**src/rtl/alu_seq.sv**
```systemverilog
// rtl/alu_seq.sv - registered ALU with serial shifts, optional multiplier and start/busy/done handshake
// Purpose: successor to the combinational 8-bit ALU. Logic and add/sub ops finish in one
//   cycle. Shifts move one bit per cycle. MUL/MULH run a shift-add loop over WIDTH cycles.
//   Result and flags are registered and change only when done pulses.
// Optional feature macro: ALU_SEQ_MUL_EN. When it is defined, opcodes 1011/1100 are
//   MUL/MULH. When it is not defined, those opcodes are treated as illegal.
// Ports:
//   clk    in   rising-edge clock
//   rst    in   synchronous active-high reset
//   start  in   request; accepted only while busy=0
//   a, b   in   operands (b[SHW-1:0] is the shift amount), sampled on accept
//   op     in   4-bit opcode, sampled on accept
//   busy   out  multi-cycle op in flight, including its done cycle
//   done   out  one-cycle pulse when res/flags update
//   res    out  registered result
//   c_out, zero, ovf, neg  out  registered flags

module alu_seq #(
  parameter int WIDTH = 8,
  parameter int SHW   = $clog2(WIDTH)
) (
  input  logic             clk,
  input  logic             rst,
  input  logic             start,
  input  logic [WIDTH-1:0] a,
  input  logic [WIDTH-1:0] b,
  input  logic [3:0]       op,
  output logic             busy,
  output logic             done,
  output logic [WIDTH-1:0] res,
  output logic             c_out,
  output logic             zero,
  output logic             ovf,
  output logic             neg
);

  localparam int CW  = $clog2(WIDTH + 1);
  localparam int MSB = WIDTH - 1;

  typedef enum logic [1:0] {S_IDLE, S_SHIFT, S_MUL} state_t;

  state_t           r_state, w_state_next;
  logic [WIDTH-1:0] r_val;
  logic [3:0]       r_op;
  logic [CW-1:0]    r_cnt;
  logic             r_done, r_c, r_z, r_v, r_n;
  logic [WIDTH-1:0] r_res;

  logic             w_accept, w_is_shift, w_is_mul, w_multi, w_last;
  logic [SHW-1:0]   w_shamt;
  logic [WIDTH:0]   w_add, w_sub, w_inc, w_dec;
  logic [WIDTH-1:0] w_sc_res, w_step_val, w_fin_res, w_wr_res;
  logic             w_sc_c, w_sc_v, w_step_out, w_fin_c, w_fin_v;
  logic             w_wr_en, w_wr_c, w_wr_v;

`ifdef ALU_SEQ_MUL_EN
  logic [WIDTH-1:0]   r_mb;
  logic [2*WIDTH-1:0] r_mcand, r_acc, w_acc_next;
  assign w_is_mul   = (op == 4'b1011) || (op == 4'b1100);
  assign w_acc_next = r_acc + (r_mb[0] ? r_mcand : '0);
`else
  assign w_is_mul   = 1'b0;
`endif

  assign w_accept   = start && (r_state == S_IDLE);
  assign w_shamt    = b[SHW-1:0];
  assign w_is_shift = (op == 4'b1000) || (op == 4'b1001) || (op == 4'b1010);
  // A zero-length shift completes in IDLE like any single-cycle op.
  assign w_multi    = w_is_mul || (w_is_shift && (w_shamt != '0));
  // Final iteration: the counter is about to reach zero, so results are written now.
  assign w_last     = (r_state != S_IDLE) && (r_cnt == CW'(1));

  // Top bit of each extended sum is the carry (add) or the borrow (subtract).
  assign w_add = {1'b0, a} + {1'b0, b};
  assign w_sub = {1'b0, a} - {1'b0, b};
  assign w_inc = {1'b0, a} + (WIDTH + 1)'(1);
  assign w_dec = {1'b0, a} - (WIDTH + 1)'(1);

  always_comb begin
    w_sc_res = '0;
    w_sc_c   = 1'b0;
    w_sc_v   = 1'b0;
    case (op)
      4'b0000: w_sc_res = a & b;
      4'b0001: w_sc_res = a | b;
      4'b0010: w_sc_res = a ^ b;
      4'b0011: w_sc_res = ~a;
      4'b0100: begin
        w_sc_res = w_add[MSB:0];
        w_sc_c   = w_add[WIDTH];
        w_sc_v   = (a[MSB] == b[MSB]) && (w_add[MSB] != a[MSB]);
      end
      4'b0101: begin
        w_sc_res = w_sub[MSB:0];
        w_sc_c   = w_sub[WIDTH];
        w_sc_v   = (a[MSB] != b[MSB]) && (w_sub[MSB] != a[MSB]);
      end
      4'b0110: begin
        w_sc_res = w_inc[MSB:0];
        w_sc_c   = w_inc[WIDTH];
        w_sc_v   = !a[MSB] && w_inc[MSB];
      end
      4'b0111: begin
        w_sc_res = w_dec[MSB:0];
        w_sc_c   = w_dec[WIDTH];
        w_sc_v   = a[MSB] && !w_dec[MSB];
      end
      4'b1000, 4'b1001, 4'b1010: w_sc_res = a;
      default: ;
    endcase
  end

  // One shift step on the working value. The bit that falls off becomes the carry.
  always_comb begin
    w_step_val = r_val;
    w_step_out = 1'b0;
    case (r_op)
      4'b1000: {w_step_out, w_step_val} = {r_val, 1'b0};
      4'b1001: {w_step_val, w_step_out} = {1'b0, r_val};
      4'b1010: {w_step_val, w_step_out} = {r_val[MSB], r_val};
      default: ;
    endcase
  end

  always_comb begin
    w_fin_res = w_step_val;
    w_fin_c   = w_step_out;
    w_fin_v   = 1'b0;
`ifdef ALU_SEQ_MUL_EN
    if (r_state == S_MUL) begin
      if (r_op == 4'b1011) begin
        w_fin_res = w_acc_next[MSB:0];
        w_fin_c   = |w_acc_next[2*WIDTH-1:WIDTH];
        w_fin_v   = |w_acc_next[2*WIDTH-1:WIDTH];
      end else begin
        w_fin_res = w_acc_next[2*WIDTH-1:WIDTH];
        w_fin_c   = 1'b0;
      end
    end
`endif
  end

  // Accept only occurs in IDLE and w_last only outside it, so the two never coincide.
  always_comb begin
    w_wr_en  = (w_accept && !w_multi) || w_last;
    w_wr_res = w_last ? w_fin_res : w_sc_res;
    w_wr_c   = w_last ? w_fin_c : w_sc_c;
    w_wr_v   = w_last ? w_fin_v : w_sc_v;
  end

  always_comb begin
    w_state_next = r_state;
    case (r_state)
      S_IDLE: begin
        if (w_accept && w_is_mul) begin
          w_state_next = S_MUL;
        end else if (w_accept && w_multi) begin
          w_state_next = S_SHIFT;
        end
      end
      // The state is held for one cycle after the final write so that busy covers the done cycle.
      S_SHIFT, S_MUL: if (r_cnt == '0) w_state_next = S_IDLE;
      default: w_state_next = S_IDLE;
    endcase
  end

  always_ff @(posedge clk) begin
    if (rst) begin
      r_state <= S_IDLE;
    end else begin
      r_state <= w_state_next;
    end
  end

  always_ff @(posedge clk) begin
    if (rst) begin
      r_val  <= '0;
      r_op   <= '0;
      r_cnt  <= '0;
      r_done <= 1'b0;
      r_res  <= '0;
      r_c    <= 1'b0;
      r_z    <= 1'b0;
      r_v    <= 1'b0;
      r_n    <= 1'b0;
`ifdef ALU_SEQ_MUL_EN
      r_mb    <= '0;
      r_mcand <= '0;
      r_acc   <= '0;
`endif
    end else begin
      r_done <= w_wr_en;
      if (w_wr_en) begin
        r_res <= w_wr_res;
        r_c   <= w_wr_c;
        r_v   <= w_wr_v;
        r_z   <= (w_wr_res == '0);
        r_n   <= w_wr_res[MSB];
      end
      if (w_accept) begin
        r_op  <= op;
        r_val <= a;
        r_cnt <= w_is_mul ? CW'(WIDTH) : (w_is_shift ? CW'(w_shamt) : '0);
`ifdef ALU_SEQ_MUL_EN
        r_acc   <= '0;
        r_mcand <= {{WIDTH{1'b0}}, a};
        r_mb    <= b;
`endif
      end else if ((r_state != S_IDLE) && (r_cnt != '0)) begin
        r_val <= w_step_val;
        r_cnt <= r_cnt - CW'(1);
`ifdef ALU_SEQ_MUL_EN
        r_acc   <= w_acc_next;
        r_mcand <= r_mcand << 1;
        r_mb    <= r_mb >> 1;
`endif
      end
    end
  end

  assign busy  = (r_state != S_IDLE);
  assign done  = r_done;
  assign res   = r_res;
  assign c_out = r_c;
  assign zero  = r_z;
  assign ovf   = r_v;
  assign neg   = r_n;

endmodule
```
**config.mk**
```make
export PLATFORM = ihp-sg13g2
export DESIGN_NAME = alu_seq
export DESIGN_NICKNAME = d
export VERILOG_FILES = /design/src/rtl/alu_seq.sv
export SDC_FILE = /design/constraint.sdc
export NUM_CORES = 1
export LEC_CHECK = 0
export BUFFER_PORTS_ARGS = -buffer_cell sg13g2_buf_1
export CORE_UTILIZATION = 50
export DETAILED_ROUTE_END_ITERATION = 6
export PLACE_DENSITY = 0.71
export SETUP_SLACK_MARGIN = 0.05
export SLEW_MARGIN = 20
export SYNTH_ARGS = -nofsm -noshare
export SYNTH_HDL_FRONTEND = slang
export SYNTH_SLANG_ARGS = --single-unit
```
**constraint.sdc**
```tcl
create_clock -name clk -period 2.1 [get_ports clk]
set_clock_uncertainty 0.05 [all_clocks]
set_input_delay 0.525 -clock clk [delete_from_list [all_inputs] [get_ports clk]]
set_output_delay 0.525 -clock clk [all_outputs]
set_load 0.005 [all_outputs]
```
Word-level counts from Yosys, hierarchy flattened
Index checks and enable logic that the tools add are counted.
W data, S select, Z words.
{"block": "word_totals", "reg_bits": 31, "input_bits": 23, "out_inout_bits": 14, "wordCells": 85}
{"block": "op_classes", "n_addsub": 5, "n_eq_ne": 22, "mux": 16, "bitwise": 4, "reduce_logical": 28}
{"op": "$pmux W8 S9", "count": 1}
{"op": "$eq A4 B4 Y1 const B", "count": 6}
{"op": "$mux W8", "count": 3}
{"op": "$pmux W8 S3", "count": 1}
{"op": "$eq A4 B3 Y1 const B", "count": 4}
{"op": "$logic_and A1 B1 Y1", "count": 10}
{"op": "$add A8 B1 Y9 const B", "count": 1}
{"op": "$add A8 B8 Y9", "count": 1}
{"op": "$sub A8 B1 Y9 const B", "count": 1}
{"op": "$sub A8 B8 Y9", "count": 1}
{"op": "$and A8 B8 Y8", "count": 1}
{"op": "$eq A4 B1 Y1 const B", "count": 2}
{"op": "$eq A4 B2 Y1 const B", "count": 2}
{"op": "$logic_not A4 Y1", "count": 2}
{"op": "$logic_not A8 Y1", "count": 1}
{"op": "$mux W4", "count": 2}
{"op": "$not A8 Y8", "count": 1}
{"op": "$or A8 B8 Y8", "count": 1}
{"op": "$pmux W1 S4", "count": 2}
{"op": "$xor A8 B8 Y8", "count": 1}
{"op": "$mux W2", "count": 2}
{"op": "$pmux W2 S2", "count": 1}
{"op": "$reduce_bool A2 Y1", "count": 2}
{"op": "$reduce_bool A4 Y1", "count": 1}
{"op": "17 further kinds", "count": 25}

Longest topological paths before layout
Gate-level depths: netlist (run 1).
{"block": "depth", "depth_word": 7, "ltp_mapped": 12, "ltp_nobuf": 9}

Least setup slack after synthesis (run 1)
Ideal clock, no wire load.
{"block": "synth_timing", "kind": "input port to flip-flop", "from": "input port op[0]", "to": "register r_z (netlist: zero)", "setup_ps": 117, "arrival_time_ps": 1820, "required_ps": 1933, "path_slack_ps": 113, "cell_stages": 12, "n_path_buf": 3, "cell_sequence": "buf_2 > and2_1 > buf_2 > and2_1 > buf_1 > a221oi_1 > o21ai_1 > a221oi_1 > a21o_1 > and4_1 > and3_1 > a21o_1"}
{"block": "synth_via", "elab_chain_cells": 7, "word_cells_on_any_way": 21, "cone_classes": "eq/ne: 10; mux: 2; reduce/logical: 9"}
{"element": "from (decl)", "line": "27", "text": "input logic [3:0] op,"}
{"element": "parallel branches: the longest is 7 deep, another holds $pmux W8 S9"}
{"element": "to (signal assigned)", "line": "197", "text": "r_z <= (w_wr_res == '0);"}
{"element": "to (decl)", "line": "46", "text": "logic r_done, r_c, r_z, r_v, r_n;"}
Parallel ways; which one is timed is not known.
A chain may end at the register's enable or synchronous reset.

Worst setup path in the final report (run 1)
{"block": "layout_timing", "from": "input port a[2]", "to": "register r_z (netlist: zero)"}
{"block": "layout_via", "elab_chain_cells": 4, "word_cells_on_any_way": 11, "cone_classes": "add/sub: 4; mux: 2; bitwise: 4; reduce/logical: 1"}
{"element": "from (decl)", "line": "25", "text": "input logic [WIDTH-1:0] a,"}
{"element": "$sub A8 B1 Y9, or another cell as far along", "line": "77", "text": "assign w_dec = {1'b0, a} - (WIDTH + 1)'(1);"}
{"element": "$pmux W8 S9 *", "line": "83", "text": "case (op)"}
{"element": "$mux W8 *", "line": "146", "text": "w_wr_res = w_last ? w_fin_res : w_sc_res;"}
{"element": "$logic_not A8 Y1 *", "line": "197"}
Mark *: on every way between the ends. The rest lies on a longest branch, timed or not.

==> results of run 1 <==
## layout make-up
class                      instances  share of cell area
clock buffer                       9              0.0173
clock inverter                     3             0.00216
inverter                          25              0.0182
multi-input combinational        446               0.578
sequential                        29               0.188
tie                               29              0.0278
timing repair buffer             163               0.169
## worst max-delay path by stage
stage            to  slack (ns)
2_1_floorplan  zero        0.11
3_3_place_gp   zero        -0.1
3_5_place_dp   zero       -0.13
4_1_cts        zero        0.09
5_1_grt        zero        0.04
6_report       zero        0.11
## timing repair
item                                   CTS  global route
gates resized for setup                  0            11
endpoints found under the hold margin    0             0
setup buffers                            0             3
setup endpoints to repair                0             3
## critical path, stage by stage
cell	delay [ns]
buf_1	0.12
buf_2	0.13
and4_2	0.21
nand4_1	0.13
o21ai_1	0.12
nand3_1	0.12
a221oi_1	0.20
nand4_1	0.17
o21ai_1	0.18
a21o_1	0.14
## per-layer routing
metal	wire, microns	part of all wire	global-route usage
Metal5	55	0.0037	0
Metal4	947	0.063	0
Metal2	7810	0.52	0.252
Metal3	6230	0.41	0.136
## cells by family (layout without fill, tap and decap cells)
kind of cell | Yosys count | in the layout
simple gates | 262 | 262
xor+xnor | 16 | 16
buf+inv | 82 | 200
mux | 6 | 6
compound gates | 162 | 162
flops | 29 | 29
other cells | 1 | 29
## power groups by stage
stage / registers, mW / clock network (mW) / logic (mW)
2_1_floorplan: 0.806 / 0 / 0.288
3_3_place_gp: 0.809 / 0 / 0.389
3_5_place_dp: 0.810 / 0 / 0.398
4_1_cts: 0.802 / 0.301 / 0.400
5_1_grt: 0.806 / 0.324 / 0.458
6_report: 0.802 / 0.297 / 0.411
## cell usage after synthesis (all sizes together), types with 2 or more instances
| cell type | count |
|---|---|
| o21ai | 61 |
| nand2 | 60 |
| nor2 | 58 |
| buf | 57 |
| a21oi | 48 |
| dfrbpq | 29 |
| inv | 25 |
| nor3 | 25 |
| a221oi | 24 |
| and2 | 21 |
| nand3 | 18 |
| nor2b | 17 |
| nand2b | 16 |
| a21o | 15 |
| a22oi | 14 |
| nand4 | 13 |
| xnor2 | 11 |
| nor4 | 9 |
| nand3b | 7 |
| mux2 | 6 |
| or2 | 6 |
| xor2 | 5 |
| and4 | 4 |
| or3 | 4 |
| and3 | 2 |
| or4 | 2 |
## flip-flops by register name, summed over array words and instances (netlist names)
register	cells
c_out	1
done	1
neg	1
ovf	1
r_cnt	4
r_op	4
r_state	1
r_val	8
res	7
zero	1
## stage by stage
| stage | TNS (ns) | area (sq um) | power, mW | hold slack, ns |
|---|---|---|---|---|
| after floorplan | 0 | 6740 | 1.09 | 0.219 |
| after detailed placement | -0.372 | 7340 | 1.21 | 0.244 |
| after CTS | 0 | 7480 | 1.50 | 0.254 |
| after global routing | 0 | 7560 | 1.59 | 0.270 |
| after global placement | -0.135 | 7340 | 1.20 | 0.233 |
| final | 0 | 7560 | 1.51 | 0.250 |
==> impl_metrics.ini, run 1 <==
[run_status]
status = completed

[finish]
multiInputGateArea_sq_um = 4370
area_delta_synth_final_pct = 15.7
fin_util = 0.606
n_fill_cell = 775
stdcell_count = 704
layout_common_cells = 139 x buf_1, 61 x o21ai_1, 60 x nand2_1, 58 x nor2_1, 48 x a21oi_1
fin_nets = 726
regArea_sq_um = 1420
final_common_cell = buf_1
drive_gt1_frac = 0.0611
n_antenna_cell = 0

[worst_setup_path]
endpoint_kind = flip-flop
worstSetupStartpointType = input pin
setup.worst_path.start = a[2]
rr_endpoint = zero
r2r_cells = 11
reg2reg_from = r_state[0]
required_ns = 2.15
crit_fanout = 7
r2r_setup_slack_ns = 0.30
path_class = input pin to flip-flop
crit_arrival_ns = 2.04

[global_route]
antenna_found_initial = 0
grt_max_degree = 9
grt_pass1_wl_microns = 24700
grt_pass1_vias = 4223
grtUsageTotal = 0.0938
grt_overflow = 0

[power_and_ir_drop]
cell_internal_pwr_mw = 1.12
power.share.sequential = 0.531
switching_share = 0.260
power.leakage_nw = 323
p_per_area_nw_per_um2 = 200
peakVddDrop_mv = 2.93
pwr-share-clk = 0.196
p_comb_frac = 0.272
switchingPower_mw = 0.392

[hold_path]
holdPathStages = 2
hold_path_class = flip-flop to flip-flop
min_to = r_op[2]
hp-start = r_op[2]

[detailed_routing]
firstDrtPassIters = 4
drc = 0
vias = 4411
wl_per_cell_microns = 21.4
ant_nets = 0
drtIter0Drc = 378
wirelength_microns = 15000
vias_per_cell = 6.27

[cts]
clkTransAtPathRegs_ns = 0.04
root_buffer = buf_4
cts_max_level = 3
clock_sinks = 29
clk_path_buf_depth = 2
numCtsBuffers = 9
clkLatencyLatePin_ns = 0.22
cts.hold.buffers_added = 0
cts_tree = built

[place]
gp_congestion = 0.511
dp.final_hpwl_microns = 12400
place_inst = 689
portBuffers = 36
dp_worst_setup_slack_ns = -0.131

[logic_synthesis]
synth_comb_area_leader = simple AND/OR/NAND/NOR gates
synth-seq-area-share = 0.217
netlist_area_sq_um = 6540
syn_area_per_cell_sq_um = 11.7
yosysWarningCount = 1
netlist.area_leader.share = 0.217
synth-compound-area-share = 0.257
synth_cells = 558
ys_seq_elements = 29
synth_area_leader_cell = dfrbpq_1
ys.flop_type = dfrbpq_1
synth_simple_gate_area_frac = 0.354
synth_area_leaders = dfrbpq_1 22%, o21ai_1 8.5%, nand2_1 6.7%, a21oi_1 6.7%, nor2_1 6.4%
ys_types = 35
synthXorXnorAreaFrac = 0.0355
synth.area.mux_share = 0.0167

[die]
tapCellCount = 0
die_width_microns = 149
core-area_sq_um = 12500
core.rowCount = 29
dieArea_sq_um = 22300
top_level_ports = 37
die_y_microns = 149
initial_core_util = 0.524

[timing]
slew_viol_final = 0
maxSlewHeadroom = 0.841
hold_viol_final = 0
drv_fanout = 0
setup_viol = 0
timing.final.ws_setup_ns = 0.111
min_period_ns = 1.99
tightest_slew_ns = 0.399
max_freq_ghz = 0.503
fin_crit_sh = 0.947
rsz0062_at_grt = true

[run]
drv_cap = 0
Power figures use the tool's default switching activity.
==> run 2, diff against run 1 <==
Settings changed: ABC_AREA set to 1, PLACE_DENSITY 0.71 to 0.72.
==> run 2 against run 1 <==
Compared with the run above:
- total power fell by 5.4%
- synthesized area fell by 21%
- critical path depth rose by 6
- register-to-register slack barely moved
- synthesized cell count fell by 17%
==> impl_metrics.ini, run 2 <==
[power_and_ir_drop]
peakVddDrop_mv = 3.27
power.leakage_nw = 242
p_per_area_nw_per_um2 = 230

[timing]
max_freq_ghz = 0.525
rsz0062_at_grt = false
min_period_ns = 1.90
setup-tns-final_ns = 0
tightest_slew_ns = 0.273
fin_crit_sh = 0.907
setup_viol = 0
maxSlewHeadroom = 0.891
slew_viol_final = 0
drv_fanout = 0
hold_viol_final = 0
timing.final.ws_setup_ns = 0.196

[logic_synthesis]
ys_types = 31
yosysWarningCount = 1
ys_seq_elements = 29
synth_area_leaders = dfrbpq_1 28%, nand2_1 11%, a21oi_1 7.9%, inv_1 7.0%, nand3_1 6.9%
synth_cells = 461
synth-seq-area-share = 0.276
ys.flop_type = dfrbpq_1
synth_common_cells = 76 x nand2_1, 66 x inv_1, 45 x a21oi_1
yosysMostFrequentCell = nand2_1
netlist_area_sq_um = 5150
netlist.area_leader.share = 0.276
synth_area_leader_cell = dfrbpq_1
syn_area_per_cell_sq_um = 11.2

[die]
tapCellCount = 0
core-area_sq_um = 9910
die_y_microns = 137
core.rowCount = 26
initial_core_util = 0.520
top_level_ports = 37
dieArea_sq_um = 18600
die_width_microns = 137

[cts]
clkLatencyLatePin_ns = 0.21
numCtsBuffers = 9
clkTransAtPathRegs_ns = 0.04
cts_max_level = 3
cts_tree = built
clk_path_buf_depth = 2
root_buffer = buf_4
clock_sinks = 29

[detailed_routing]
drc = 0
firstDrtPassIters = 4
drtIter0Drc = 234
wl_per_cell_microns = 19.2
vias = 3433
vias_per_cell = 5.65
ant_nets = 0
wirelength_microns = 11700

[finish]
drive_gt1_frac = 0.0773
layout_common_cells = 121 x buf_1, 76 x nand2_1, 69 x inv_1, 45 x a21oi_1, 44 x nor2_1
area_delta_synth_final_pct = 20.6
n_antenna_cell = 0
final_common_cell = buf_1
stdcell_count = 608
fin_area_sq_um = 6210
fin_nets = 630
largest_register_ffs = 8
top_register = r_val
fin_util = 0.627

[global_route]
grt_overflow = 0
grt_pass1_wl_microns = 19100
antenna_found_initial = 0
grtUsageTotal = 0.0890
grt_pass1_vias = 3276
grt_max_degree = 9

[worst_setup_path]
setup.worst_path.start = b[1]
required_ns = 2.15
worstSetupStartpointType = input pin
path_class = input pin to flip-flop
endpoint_kind = flip-flop
crit_arrival_ns = 1.95
crit_fanout = 5
reg2reg_from = r_cnt[1]

[hold_path]
hp-start = r_state[0]
hold_path_class = flip-flop to flip-flop

[run]
drv_cap = 0

[place]
dp.final_hpwl_microns = 9680
placed_area_sq_um = 6020
place_inst = 591
gp_congestion = 0.500
dp_worst_setup_slack_ns = -0.0949
portBuffers = 36

[run_status]
status = completed
[run 2: worst paths after layout]
kind                                  to  slack, ns  cells past startpoint
worst max-delay path                zero       0.20                     16
worst min-delay path            r_cnt[3]       0.26                      1
worst max register to register      zero       0.31                     15
worst min register to register  r_cnt[3]       0.26                      1
[run 2: final cells by class]
class                   instances  area, sq um
inverters                      69          381
fillers                       618         3700
tie cells                      29          210
flip-flops and latches         29         1420
multi-input cells             343         3110
clock buffers                   9          131
repair buffers                126          943
clock inverters                 3         16.3
[run 2: through the flow]
stage / total power, mW / hold WS [ns]
CTS: 1.43 / 0.257
finish: 1.43 / 0.256
detailed placement: 1.13 / 0.246
global placement: 1.12 / 0.235
global route: 1.51 / 0.275
floorplan: 1.03 / 0.216
[run 2: power breakdown]
| group | total [mW] | switching [mW] | internal, mW |
|---|---|---|---|
| Clock | 0.295 | 0.134 | 0.161 |
| Combinational | 0.323 | 0.198 | 0.125 |
| Sequential | 0.811 | 0.0175 | 0.793 |
[run 2: layer usage]
layer	routed length (microns)	GRT usage
Metal2	6110	0.232
Metal3	4870	0.131
Metal4	712	0.00532
Metal5	0	0
[run 2: timing repair]
item,in CTS,in global routing
gates resized for setup,0,3
setup buffers,0,5
hold buffers,0,0
setup endpoints to repair,0,4
[run 2: logic make-up (layout without fill, tap and decap cells)]
family                 Yosys count  after routing  synth area share
AND/OR/NAND/NOR                231            231             0.383
AO/OA/AOI/OAI                  106            106             0.202
buffers and inverters           88            207             0.120
flip-flops                      29             29             0.276
XOR/XNOR                         6              6            0.0169
other                            1             29           0.00141
[run 2: worst max-delay path: stages]
cell	delay, ns
buf_1	0.11
xnor2_1	0.14
nand2_2	0.08
nand3_1	0.08
nand3_1	0.14
buf_1	0.10
nand3_1	0.05
nand3_1	0.15
nand2_2	0.06
nand2_2	0.07
nand3_1	0.05
nand3_1	0.10
and2_2	0.13
nor2_2	0.05
nand2_2	0.06
a21oi_2	0.05
